--- src/rtl/hoaaned_accumulator_if.sv ---
// rtl/hoaaned_accumulator_if.sv - operand/result handshake bundle for hoaaned_accumulator
// Purpose: groups the operand input stream and the result output port.
// Parameters: DATA_WIDTH (operand width), ACC_WIDTH (result width).
// Signals:
//   in_valid/in_ready/in_data/in_last  operand beat handshake (producer -> accumulator)
//   out_valid/out_ready                result handshake (accumulator -> consumer)
//   out_data/out_count/out_overflow    frame result, beat count, sticky overflow
//   approx_en                          per-beat approximation select (HOAANED_ACC_BYPASS_EN only)
// Modports: master = producer/consumer side, slave = accumulator side.
interface hoaaned_accumulator_if #(
  parameter int DATA_WIDTH = 16,
  parameter int ACC_WIDTH  = 32
);
  logic                  in_valid;
  logic                  in_ready;
  logic [DATA_WIDTH-1:0] in_data;
  logic                  in_last;
  logic                  out_valid;
  logic                  out_ready;
  logic [ACC_WIDTH-1:0]  out_data;
  logic [15:0]           out_count;
  logic                  out_overflow;
`ifdef HOAANED_ACC_BYPASS_EN
  logic                  approx_en;

  modport master (
    output in_valid, in_data, in_last, out_ready, approx_en,
    input  in_ready, out_valid, out_data, out_count, out_overflow
  );
  modport slave (
    input  in_valid, in_data, in_last, out_ready, approx_en,
    output in_ready, out_valid, out_data, out_count, out_overflow
  );
`else
  modport master (
    output in_valid, in_data, in_last, out_ready,
    input  in_ready, out_valid, out_data, out_count, out_overflow
  );
  modport slave (
    input  in_valid, in_data, in_last, out_ready,
    output in_ready, out_valid, out_data, out_count, out_overflow
  );
`endif
endinterface

--- src/rtl/hoaaned_accumulator.sv ---
// rtl/hoaaned_accumulator.sv - streaming frame accumulator using HOAANED approximate addition
// Purpose: sums a frame of unsigned operands; the low IMPRECISE_PART bits use the
//   HOAANED approximate adder, the upper bits are exact. Result handed off over valid/ready.
// Ports:
//   clk  rising-edge clock
//   rst  asynchronous active-high reset
//   bus  hoaaned_accumulator_if.slave (operand stream in, result out)
// Configuration macro: HOAANED_ACC_BYPASS_EN adds bus.approx_en; when it is low an
//   accumulating beat uses the exact ACC_WIDTH-bit add instead.
module hoaaned_accumulator #(
  parameter int DATA_WIDTH     = 16,
  parameter int ACC_WIDTH      = 32,
  parameter int IMPRECISE_PART = 8
) (
  input logic                  clk,
  input logic                  rst,
  hoaaned_accumulator_if.slave bus
);
  localparam int K = IMPRECISE_PART;
  localparam int N = ACC_WIDTH;

  typedef enum logic [1:0] {IDLE, ACCUM, HOLD} state_t;

  state_t         state;
  logic [N-1:0]   acc;
  logic [15:0]    count;
  logic           ovf;
  logic           in_ready_q;
  logic           out_valid_q;

  logic [N-1:0]   in_ext;
  logic [N-1:0]   approx_sum;
  logic           approx_carry;
  logic [N-K:0]   hi_sum;
  logic           w;
  logic           p;
  logic [N-1:0]   next_sum;
  logic           next_carry;
  logic           accept;

  assign in_ext = N'(bus.in_data);
  assign accept = bus.in_valid & in_ready_q;

  // HOAANED add of acc and the incoming operand.
  always_comb begin
    approx_sum = '0;
    for (int i = 0; i < K - 2; i++) begin
      approx_sum[i] = 1'b1;
    end
    approx_sum[K-2] = acc[K-2] | in_ext[K-2];
    w = acc[K-1] & in_ext[K-1];
    p = acc[K-2] & in_ext[K-2];
    approx_sum[K-1] = w ? p : (acc[K-1] | in_ext[K-1] | p);
    // Upper part is exact, with w acting as the carry-in from the approximate part.
    hi_sum = {1'b0, acc[N-1:K]} + {1'b0, in_ext[N-1:K]} + {{(N-K){1'b0}}, w};
    approx_sum[N-1:K] = hi_sum[N-K-1:0];
    approx_carry = hi_sum[N-K];
  end

`ifdef HOAANED_ACC_BYPASS_EN
  logic [N:0] exact_sum;
  assign exact_sum = {1'b0, acc} + {1'b0, in_ext};

  always_comb begin
    next_sum   = approx_sum;
    next_carry = approx_carry;
    if (!bus.approx_en) begin
      next_sum   = exact_sum[N-1:0];
      next_carry = exact_sum[N];
    end
  end
`else
  assign next_sum   = approx_sum;
  assign next_carry = approx_carry;
`endif

  always_ff @(posedge clk or posedge rst) begin
    if (rst) begin
      state       <= IDLE;
      acc         <= '0;
      count       <= '0;
      ovf         <= 1'b0;
      in_ready_q  <= 1'b0;
      out_valid_q <= 1'b0;
    end else begin
      case (state)
        IDLE: begin
          in_ready_q <= 1'b1;
          if (accept) begin
            // First beat of a frame loads exactly; nothing to approximate against.
            acc   <= in_ext;
            count <= 16'd1;
            ovf   <= 1'b0;
            if (bus.in_last) begin
              state       <= HOLD;
              in_ready_q  <= 1'b0;
              out_valid_q <= 1'b1;
            end else begin
              state <= ACCUM;
            end
          end
        end
        ACCUM: begin
          in_ready_q <= 1'b1;
          if (accept) begin
            acc   <= next_sum;
            count <= (count == 16'hFFFF) ? count : count + 16'd1;
            ovf   <= ovf | next_carry;
            if (bus.in_last) begin
              state       <= HOLD;
              in_ready_q  <= 1'b0;
              out_valid_q <= 1'b1;
            end
          end
        end
        HOLD: begin
          if (bus.out_ready) begin
            state       <= IDLE;
            in_ready_q  <= 1'b1;
            out_valid_q <= 1'b0;
          end
        end
        default: begin
          state       <= IDLE;
          in_ready_q  <= 1'b0;
          out_valid_q <= 1'b0;
        end
      endcase
    end
  end

  assign bus.in_ready     = in_ready_q;
  assign bus.out_valid    = out_valid_q;
  assign bus.out_data     = acc;
  assign bus.out_count    = count;
  assign bus.out_overflow = ovf;
endmodule
--- src/flat_wrapper.sv ---
// flat-port wrapper written by rule: the top's interface ports become plain ports
module hoaaned_accumulator_flat 
#(
  parameter int DATA_WIDTH     = 16,
  parameter int ACC_WIDTH      = 32,
  parameter int IMPRECISE_PART = 8
)
  (clk, rst, bus_in_valid, bus_in_data, bus_in_last, bus_out_ready, bus_in_ready, bus_out_valid, bus_out_data, bus_out_count, bus_out_overflow);
  hoaaned_accumulator_if #(.DATA_WIDTH(DATA_WIDTH), .ACC_WIDTH(ACC_WIDTH)) bus_i ();
  input logic clk;
  input logic rst;
  input wire logic [$bits(bus_i.in_valid)-1:0] bus_in_valid;
  input wire logic [$bits(bus_i.in_data)-1:0] bus_in_data;
  input wire logic [$bits(bus_i.in_last)-1:0] bus_in_last;
  input wire logic [$bits(bus_i.out_ready)-1:0] bus_out_ready;
  output wire logic [$bits(bus_i.in_ready)-1:0] bus_in_ready;
  output wire logic [$bits(bus_i.out_valid)-1:0] bus_out_valid;
  output wire logic [$bits(bus_i.out_data)-1:0] bus_out_data;
  output wire logic [$bits(bus_i.out_count)-1:0] bus_out_count;
  output wire logic [$bits(bus_i.out_overflow)-1:0] bus_out_overflow;
  assign bus_i.in_valid = bus_in_valid;
  assign bus_i.in_data = bus_in_data;
  assign bus_i.in_last = bus_in_last;
  assign bus_i.out_ready = bus_out_ready;
  assign bus_in_ready = bus_i.in_ready;
  assign bus_out_valid = bus_i.out_valid;
  assign bus_out_data = bus_i.out_data;
  assign bus_out_count = bus_i.out_count;
  assign bus_out_overflow = bus_i.out_overflow;
  hoaaned_accumulator #(.DATA_WIDTH(DATA_WIDTH), .ACC_WIDTH(ACC_WIDTH), .IMPRECISE_PART(IMPRECISE_PART)) u_core (.clk(clk), .rst(rst), .bus(bus_i));
endmodule
--- config.mk ---
export PLATFORM = asap7
export DESIGN_NAME = hoaaned_accumulator_flat
export DESIGN_NICKNAME = d
export VERILOG_FILES = /design/src/rtl/hoaaned_accumulator_if.sv /design/src/rtl/hoaaned_accumulator.sv /design/src/flat_wrapper.sv
export SDC_FILE = /design/constraint.sdc
export NUM_CORES = 1
export LEC_CHECK = 0
export BUFFER_PORTS_ARGS = -buffer_cell BUFx4_ASAP7_75t_R
export CAP_MARGIN = 15
export CORE_MARGIN = 1
export CORE_UTILIZATION = 51
export CORNER = TC
export DETAILED_ROUTE_END_ITERATION = 6
export PLACE_DENSITY_LB_ADDON = 0.25
export SYNTH_ARGS = -nofsm -noshare
export SYNTH_HDL_FRONTEND = slang
export SYNTH_SLANG_ARGS = --single-unit
export TNS_END_PERCENT = 100
--- constraint.sdc ---
# times in ps, capacitances in fF
create_clock -name clk -period 350 [get_ports clk]
set_input_delay 17.5 -clock clk [delete_from_list [all_inputs] [get_ports clk]]
set_output_delay 17.5 -clock clk [all_outputs]
set_load 1 [all_outputs]
# ---- Word level (Yosys, flattened, before mapping)
# Index checks and enable logic that the tools add are counted.
# Widths: inputs -> output; s select.
dict set report word_totals {
  reg_bits 53
  input_bits 21
  wordCells 58
}
dict set report classes {
  add_sub_neg 3
  eq_ne 10
  mux 25
  bitwise 7
  n_reduce_logical 7
}
# operator count
set op_table {}
lappend op_table {{$mux 32} 2}
lappend op_table {{$pmux 32 s2} 1}
lappend op_table {{$mux 16} 3}
lappend op_table {{$pmux 16 s2} 1}
lappend op_table {{$add 24x8->25} 1}
lappend op_table {{$add 25x1->25} 1}
lappend op_table {{$add 16x1->16 const B} 1}
lappend op_table {{$eq 16x16->1 const B} 1}
lappend op_table {{$mux 2} 5}
lappend op_table {{$mux 1} 9}
lappend op_table {{$ne 2x1->1 const B} 4}
lappend op_table {{$reduce_and 4->1} 2}
lappend op_table {{$ne 2x2->1 const B} 3}
lappend op_table {{$pmux 1 s2} 3}
lappend op_table {{$pmux 2 s3} 1}
lappend op_table {{$reduce_and 3->1} 2}
lappend op_table {{$or 1x1->1} 4}
lappend op_table {{$and 1x1->1} 3}
lappend op_table {{$eq 2x1->1 const B} 1}
lappend op_table {{$eq 2x2->1 const B} 1}
lappend op_table {{$logic_not 2->1} 1}
lappend op_table {{$reduce_bool 2->1} 1}
lappend op_table {{$reduce_or 2->1} 1}

# ---- Depth between registers and ports, before layout
# Gate-level depths: netlist of run 1.
dict set report depth {
  depth_word 5
  mapped_depth 12
  ltp_nobuf 12
}

# ---- Worst setup path before layout of run 1
# No wires, ideal clock.
dict set report synth_path {
  path_kind {reg-to-reg}
  from {reg u_core.acc[7], in the netlist u_core.bus.out_data[7]}
  to {reg u_core.acc[26], in the netlist u_core.bus.out_data[26]}
  setup_ps 18.8
  arrival_time_ps 373.4
  slack_ps -42.2
  stages_incl_launch_ff 13
  cell_sequence {DFFASRHQNx1 -> INVx1 -> AND2x2 -> FAx1 -> INVx1 -> FAx1 -> INVx1 -> MAJx2 -> AOI221x1 -> OA31x2 -> OR5x1 -> XNOR2x2 -> AND2x2}
}
dict set report synth_between {
  elab_chain_len 4
}
# element line
set synth_rtl {}
lappend synth_rtl {{from (decl)} hoaaned_accumulator.sv:25} ;# logic [N-1:0] acc;
lappend synth_rtl {{from (signal assigned)} hoaaned_accumulator.sv:91} ;# acc <= in_ext;
lappend synth_rtl {{from (signal assigned)} hoaaned_accumulator.sv:106} ;# acc <= next_sum;
lappend synth_rtl {{$and 1x1->1} hoaaned_accumulator.sv:51} ;# w = acc[K-1] & in_ext[K-1];
lappend synth_rtl {{$add 25x1->25} hoaaned_accumulator.sv:55} ;# hi_sum = {1'b0, acc[N-1:K]} + {1'b0, in_ext[N-1:K]} + {{(N-K){1'b0}}, w};
lappend synth_rtl {{$mux 32} hoaaned_accumulator.sv:105} ;# if (accept) begin
lappend synth_rtl {{$pmux 32 s2} hoaaned_accumulator.sv:86} ;# case (state)
# Every way passes these cells. The select of a mux whose other input is x is not followed.
# A chain may end at the register's enable or synchronous reset.

# ---- Final worst setup path of run 1
# Ends and elaborated chain as after synthesis.

==> results of run 1 <==
worst max path at each step:
stage	cells past startpoint	slack [ps]	to
floorplan	12	-42	u_core.bus.out_data[26]$_DFFE_PP0P_
global placement	12	-30	u_core.bus.out_data[24]$_DFFE_PP0P_
detailed placement	12	-36	u_core.bus.out_data[24]$_DFFE_PP0P_
CTS	12	-40	u_core.bus.out_data[26]$_DFFE_PP0P_
global route	12	-57	u_core.bus.out_data[26]$_DFFE_PP0P_
finish	12	-40	u_core.bus.out_data[26]$_DFFE_PP0P_
metrics by stage:
stage	TNS, ps	cells	setup slack, ps
final	-380	617	-40.5
after global routing	-702	617	-56.9
after CTS	-336	615	-40.4
after detailed placement	-281	585	-36.4
after global placement	-196	585	-29.5
after floorplan	-521	434	-42.0
metal layers:
metal | part of all wire, % | routed length, um | GRT usage, % | up-vias
M1 | - | - | - | 1578
M2 | 36 | 375 | 19.8 | 2243
M3 | 50 | 528 | 20.0 | 225
M4 | 10 | 108 | 3.22 | 41
M5 | 3.6 | 38 | 2.47 | 0
M6 | 0 | 0 | 0 | 0
M7 | 0 | 0 | 0 | -
worst max-delay path, delay by kind of cell (launching register included):
family / cells / cell delay (ps)
XOR/XNOR: 1 / 30
AO/OA/AOI/OAI: 2 / 58
adder cells (fa/ha/maj): 3 / 74
buffers and inverters: 3 / 55
AND/OR/NAND/NOR: 3 / 92
flip-flops: 1 / 65
sequential cells by signal (all words and copies together), names as in the netlist:
register and count:
u_core.bus.out_overflow 1, u_core.bus.in_ready 1, u_core.bus.out_count 16, u_core.bus.out_data 32, u_core.bus.out_valid 1, u_core.state 2
synth_stat cells:
cell / n
INVx1: 68
DFFASRHQNx1: 53
OR3x1: 37
AO21x1: 28
OA21x2: 27
OAI21x1: 21
AND2x2: 16
NAND2x1: 14
AND3x1: 13
AOI21x1: 11
BUFx2: 11
OR4x1: 10
OR2x2: 9
OA211x2: 8
XNOR2x2: 8
NOR2x1: 7
AO22x1: 6
AO221x1: 5
OR5x1: 4
AO32x1: 3
MAJx2: 3
BUFx3: 2
FAx1: 2
OA222x2: 2
OA22x2: 2
XOR2x2: 2
AND4x1: 1
AND5x1: 1
AOI221x1: 1
AOI22x1: 1
BUFx12f: 1
BUFx6f: 1
NOR3x1: 1
OA31x2: 1
OR2x6: 1
TIEHIx1: 1
report_power, final:
group / switching, W / total [W] / internal [W]
clock network: 0.0000609 / 0.0000911 / 0.0000302
registers: 0.0000559 / 0.000282 / 0.000226
logic: 0.000258 / 0.000561 / 0.000303
total: 0.000375 / 0.000934 / 0.000559
repair_timing:
item                                    4_1_cts  5_1_grt
endpoints found under the setup margin       19       22
cloned                                        1        0
setup buffers                                 4        1
pin swaps                                    13        7
hold buffers                                 17        1
hold endpoints to repair                     14        1
gates resized for setup                       5        1
cell type report:
| type | count | area (um2) | share of cell area (%) |
|---|---|---|---|
| tie cells | 53 | 2.32 | 3.52 |
| well taps | 72 | 2.10 | 3.19 |
| flip-flops and latches | 53 | 20.1 | 30.5 |
| inverters | 68 | 2.99 | 4.54 |
| clock inverters | 2 | 0.394 | 0.598 |
| repair buffers | 117 | 11.1 | 16.9 |
| clock buffers | 6 | 0.569 | 0.864 |
| multi-input cells | 246 | 26.3 | 39.9 |
cell families (layout without fill, tap and decap cells):
family	count (synthesis)	in the layout
AOI/OAI and AO/OA	116	116
and+or+nand+nor	114	115
buffers and inverters	83	193
DFF	53	53
xor gates and xnor gates	10	10
adders and majority gates	5	5
other	1	53
==> flow_metrics.py, run 1 <==
metrics = {
    "floorplanning": {
        "fp.dieArea_um2": 142,
        "rows": 36,
        "start_util_pct": 52.4,
        "dieWidth_um": 11.9,
        "core_area_um2": 96.1,
        "die_height_um": 11.9,
        "io_pins": 72,
    },
    "timing": {
        "fin_skew_ps": 8.92,
        "finalHoldViolations": 0,
        "rsz0062_at_grt": "yes",
        "post-route-period-util_pct": 112,
        "timing.final.crit_period_ps": 390,
        "max_freq_mhz": 2560,
        "finalHoldWorstSlack_ps": 3.22,
        "fin_ws_ps": -40.5,
        "worstMarginPinSlew_ps": 239,
        "finalSetupViolations": 20,
        "relSlewSlack_pct": 25.2,
        "drv_slew": 0,
    },
    "route": {
        "drtIter0Drc": 156,
        "vias_per_cell": 6.62,
        "vias": 4087,
        "ant_nets": 0,
        "drc": 0,
        "firstDrtPassIters": 5,
        "routed_wl_um": 1050,
        "drt-wirelength-per-cell_um": 1.70,
    },
    "critical_path": {
        "cpMaxStageDelayCell": "DFFASRHQNx1",
        "crit_fanout": 5,
        "startpoint_type": "flip-flop",
        "r2r_cells": 12,
        "startpoint": "u_core.bus.out_data[7]$_DFFE_PP0P_",
        "cp_common_cell": "INVx1",
        "rrSetupSlack_ps": -40,
        "r2r_start": "u_core.bus.out_data[7]$_DFFE_PP0P_",
        "crit_type": "flip-flop to flip-flop",
        "max_stage_delay_ps": 65,
        "arrival_ps": 437,
        "setup.worst_path.end_class": "flip-flop",
        "worstPathRequired_ps": 396,
        "path_cells": "INVx1 -> AND2x2 -> FAx1 -> INVx1 -> FAx1 -> INVx1 -> MAJx2 -> AOI221x1 -> OA31x2 -> OR5x1 -> XNOR2x2 -> AND2x2",
        "reg2reg_to": "u_core.bus.out_data[26]$_DFFE_PP0P_",
    },
    "hold_path": {
        "min_path_cells": 4,
        "hold_path_class": "primary input to flip-flop",
        "min_to": "u_core.bus.out_data[8]$_DFFE_PP0P_",
        "worstHoldStart": "bus_in_data[8]",
    },
    "clocking": {
        "cts-htree-levels": 2,
        "clkSinkCount": 53,
        "cts_buffer_depth": 2,
        "root_buffer": "BUFx2",
        "clock_latency_ps": 62,
        "clk_pin_slew_ps": 50,
        "cts_made_buffers": 5,
        "cts_tree": "built",
    },
    "synthesis": {
        "synth_comb_area_leader": "compound AO/OA/AOI/OAI gates",
        "synth_compound_area_share_pct": 25.7,
        "syn_area_um2": 50.3,
        "synthDominantCellAreaShare_pct": 40.0,
        "ys_warn_count": 1,
        "yosysUniqueCellTypes": 36,
        "yosysTopAreaCell": "DFFASRHQNx1",
        "synth_cells": 382,
        "synth-seq-area-share_pct": 40.0,
        "synth_adder_area_share_pct": 1.59,
        "synth_simple_gate_area_share_pct": 20.8,
        "yosys-top-cells-area": "DFFASRHQNx1 40%, OR3x1 6.4%, INVx1 5.9%",
        "avgSynthCellArea_um2": 0.132,
        "synth_xor_area_share_pct": 3.19,
        "synth_seq_cells": 53,
    },
    "place": {
        "port_buffers": 71,
        "routabilityCongestion": 0.559,
        "dpl.hpwl_um": 777,
        "placed_cell_area_um2": 62.7,
    },
    "finish": {
        "final_cell_area_um2": 65.8,
        "drive_gt1_share_pct": 38.7,
        "final_common_cell": "BUFx4",
        "num-nets-final": 567,
        "most-common-layout-cells": "71 x BUFx4, 67 x INVx1, 53 x DFFASRHQNx1, 53 x TIEHIx1, 36 x OR3x1",
        "fillers": 528,
        "fin_util_pct": 68.5,
        "antenna_cells_inserted": 0,
        "area_growth_pct": 30.9,
    },
    "status": {
        "violations": "negative setup slack",
        "status": "complete, but fails checks",
    },
    "grt": {
        "grt_pass1_vias": 3926,
        "track_usage_pct": 9.32,
        "grt_max_degree": 54,
        "grt_pass1_wl_um": 1740,
        "grt_remaining_overflow": 0,
    },
    "power_and_ir_drop": {
        "power.density_nw_per_um2": 14200,
        "ir_drop_mv": 4.26,
        "total_power_w": 0.000934,
        "p_leak_nw": 51.6,
    },
    "run": {
        "maxCapViolCount": 0,
    },
}
(Power assumes the default switching activity.)
==> run 2: changes to the inputs <==
CELL_PAD_IN_SITES_DETAIL_PLACEMENT = 0   (was unset)
CELL_PAD_IN_SITES_GLOBAL_PLACEMENT = 1   (was unset)
CORE_UTILIZATION = 40   (was 51)
==> run 2 against run 1 <==
The run still ends with negative setup slack unresolved. Setup slack gained 6.1 ps. Cell count is 0.32% higher. First-iteration DRC count grew 12%. Critical path type unchanged. Largest cell class unchanged.
==> flow_metrics.py, run 2 (synthesis gave the netlist of run 1 again) <==
metrics = {
    "status": {
        "status": "complete, but fails checks",
        "violations": "negative setup slack",
    },
    "grt": {
        "grt_pass1_vias": 3827,
        "track_usage_pct": 7.73,
        "grt_pass1_wl_um": 1780,
        "grt_max_degree": 54,
        "grt_remaining_overflow": 0,
    },
    "route": {
        "drtIter0Drc": 175,
        "routed_wl_um": 1080,
        "firstDrtPassIters": 4,
        "drt-wirelength-per-cell_um": 1.75,
        "drc": 0,
        "vias_per_cell": 6.51,
        "vias": 4027,
        "ant_nets": 0,
    },
    "place": {
        "routabilityCongestion": 0.516,
        "port_buffers": 71,
        "dpl.hpwl_um": 785,
        "place_inst": 593,
    },
    "clocking": {
        "cts_tree": "built",
        "cts_buffer_depth": 2,
        "clock_latency_ps": 60,
        "clk_pin_slew_ps": 29,
        "cts_made_buffers": 5,
        "cts-htree-levels": 2,
        "root_buffer": "BUFx4",
        "clkSinkCount": 53,
    },
    "critical_path": {
        "setup.worst_path.end_class": "flip-flop",
        "arrival_ps": 430,
        "worstPathRequired_ps": 395,
        "startpoint_type": "flip-flop",
        "crit_fanout": 4,
        "crit_type": "flip-flop to flip-flop",
        "r2r_cells": 12,
    },
    "power_and_ir_drop": {
        "ir_drop_mv": 5.85,
        "p_sw_w": 0.000372,
        "power.density_nw_per_um2": 14300,
        "p_int_w": 0.000560,
        "pwr-share-comb_pct": 59.9,
        "power_frac_seq_pct": 30.3,
        "power_frac_clock_pct": 9.9,
        "p_leak_nw": 51.1,
        "switching_share_pct": 39.9,
    },
    "run": {
        "maxCapViolCount": 0,
    },
    "finish": {
        "final_common_cell": "BUFx4",
        "most-common-layout-cells": "76 x BUFx4, 67 x INVx1, 53 x DFFASRHQNx1, 53 x TIEHIx1, 36 x OR3x1",
        "drive_gt1_share_pct": 37.8,
        "stdcell_count": 619,
        "fin_util_pct": 52.8,
        "area_growth_pct": 30.0,
        "num-nets-final": 559,
        "antenna_cells_inserted": 0,
        "largest_register_ffs": 32,
    },
    "timing": {
        "drv_slew": 0,
        "fin_ws_ps": -34.4,
        "worstMarginPinSlew_ps": 247,
        "timing.final.crit_period_ps": 384,
        "post-route-period-util_pct": 110,
        "max_freq_mhz": 2600,
        "tns_ps": -251,
        "rsz0062_at_grt": "yes",
        "fin_skew_ps": 3.80,
        "relSlewSlack_pct": 22.9,
        "finalSetupViolations": 18,
        "finalHoldViolations": 0,
    },
    "hold_path": {
        "hold_path_class": "primary input to flip-flop",
        "min_path_cells": 4,
    },
    "floorplanning": {
        "die_height_um": 13.2,
        "dieWidth_um": 13.2,
        "fp.dieArea_um2": 175,
        "start_util_pct": 40.6,
        "core_area_um2": 124,
        "io_pins": 72,
        "rows": 41,
    },
}
==> run 2: cell types whose count changed in the layout (fill, tap and decap cells not counted), sizes merged <==
cell / delta
BUF: -8
CKINVDC: -1
INV: +1
==> run 2: metal layers <==
layer | track usage (%) | vias up | routed length [um]
M7 | 0 | - | 0
M6 | 0 | 0 | 0
M5 | 2.65 | 0 | 35
M4 | 2.55 | 42 | 83
M3 | 15.4 | 211 | 536
M2 | 17.4 | 2212 | 427
M1 | - | 1562 | -
==> run 2: power by group through the flow <==
stage	clock, W	sequential, W	combinational [W]
3_3_place_gp	0	0.000287	0.000529
3_5_place_dp	0	0.000287	0.000532
5_1_grt	0.000100	0.000288	0.000587
6_report	0.0000919	0.000282	0.000558
4_1_cts	0.0000945	0.000283	0.000555
2_1_floorplan	0	0.000283	0.000374
==> run 2: worst max-delay path, cell delays in order (launching register included) <==
cell,delay [ps]
DFFASRHQNx1,59
INVx1,15
AND2x2,25
FAx1,17
INVx1,20
FAx1,25
INVx1,21
MAJx2,31
AOI221x1,24
OA31x2,35
OR5x1,49
XNOR2x2,30
AND2x2,19
==> run 2: final timing paths <==
kind | start | endpoint | slack (ps)
setup / recovery | u_core.bus.out_data[7]$_DFFE_PP0P_ | u_core.bus.out_data[26]$_DFFE_PP0P_ | -34
hold / removal | bus_in_last | u_core.state[1]$_DFFE_PP0P_ | 4
setup reg to reg | u_core.bus.out_data[7]$_DFFE_PP0P_ | u_core.bus.out_data[26]$_DFFE_PP0P_ | -34
hold reg to reg | u_core.bus.out_data[9]$_DFFE_PP0P_ | u_core.bus.out_data[9]$_DFFE_PP0P_ | 57
max in group asynchronous | rst | u_core.bus.out_data[6]$_DFFE_PP0P_ | 283
min in group asynchronous | rst | u_core.bus.out_data[29]$_DFFE_PP0P_ | 11
==> run 2: through the flow <==
stage | hold WS (ps) | instance area [um2] | worst slack, ps | total power (W)
6_report | 4.19 | 65.3 | -34.4 | 0.000932
5_1_grt | 0.563 | 65.3 | -46.8 | 0.000975
4_1_cts | 0.459 | 65.1 | -33.2 | 0.000933
3_5_place_dp | 52.9 | 62.9 | -37.1 | 0.000820
3_3_place_gp | 52.9 | 62.9 | -32.1 | 0.000816
2_1_floorplan | 27.9 | 52.7 | -42.0 | 0.000657
==> run 2: layout make-up <==
cell class	instances	area [um2]
Sequential cell	53	20.1
Multi-Input combinational cell	246	26.2
Clock buffer	6	0.583
Inverter	68	2.99
Clock inverter	2	0.175
Tap cell	82	2.39
Fill cell	730	58.4
Timing Repair Buffer	109	10.6
Tie cell	53	2.32
==> run 2: what timing repair did <==
| action | 4_1_cts | 5_1_grt |
|---|---|---|
| cloned | 1 | 0 |
| setup buffers | 5 | 2 |
| resized for setup | 5 | 0 |
| endpoints found under the hold margin | 9 | 1 |
| pin swaps | 11 | 12 |
| endpoints found under the setup margin | 18 | 22 |
| hold buffers | 9 | 1 |
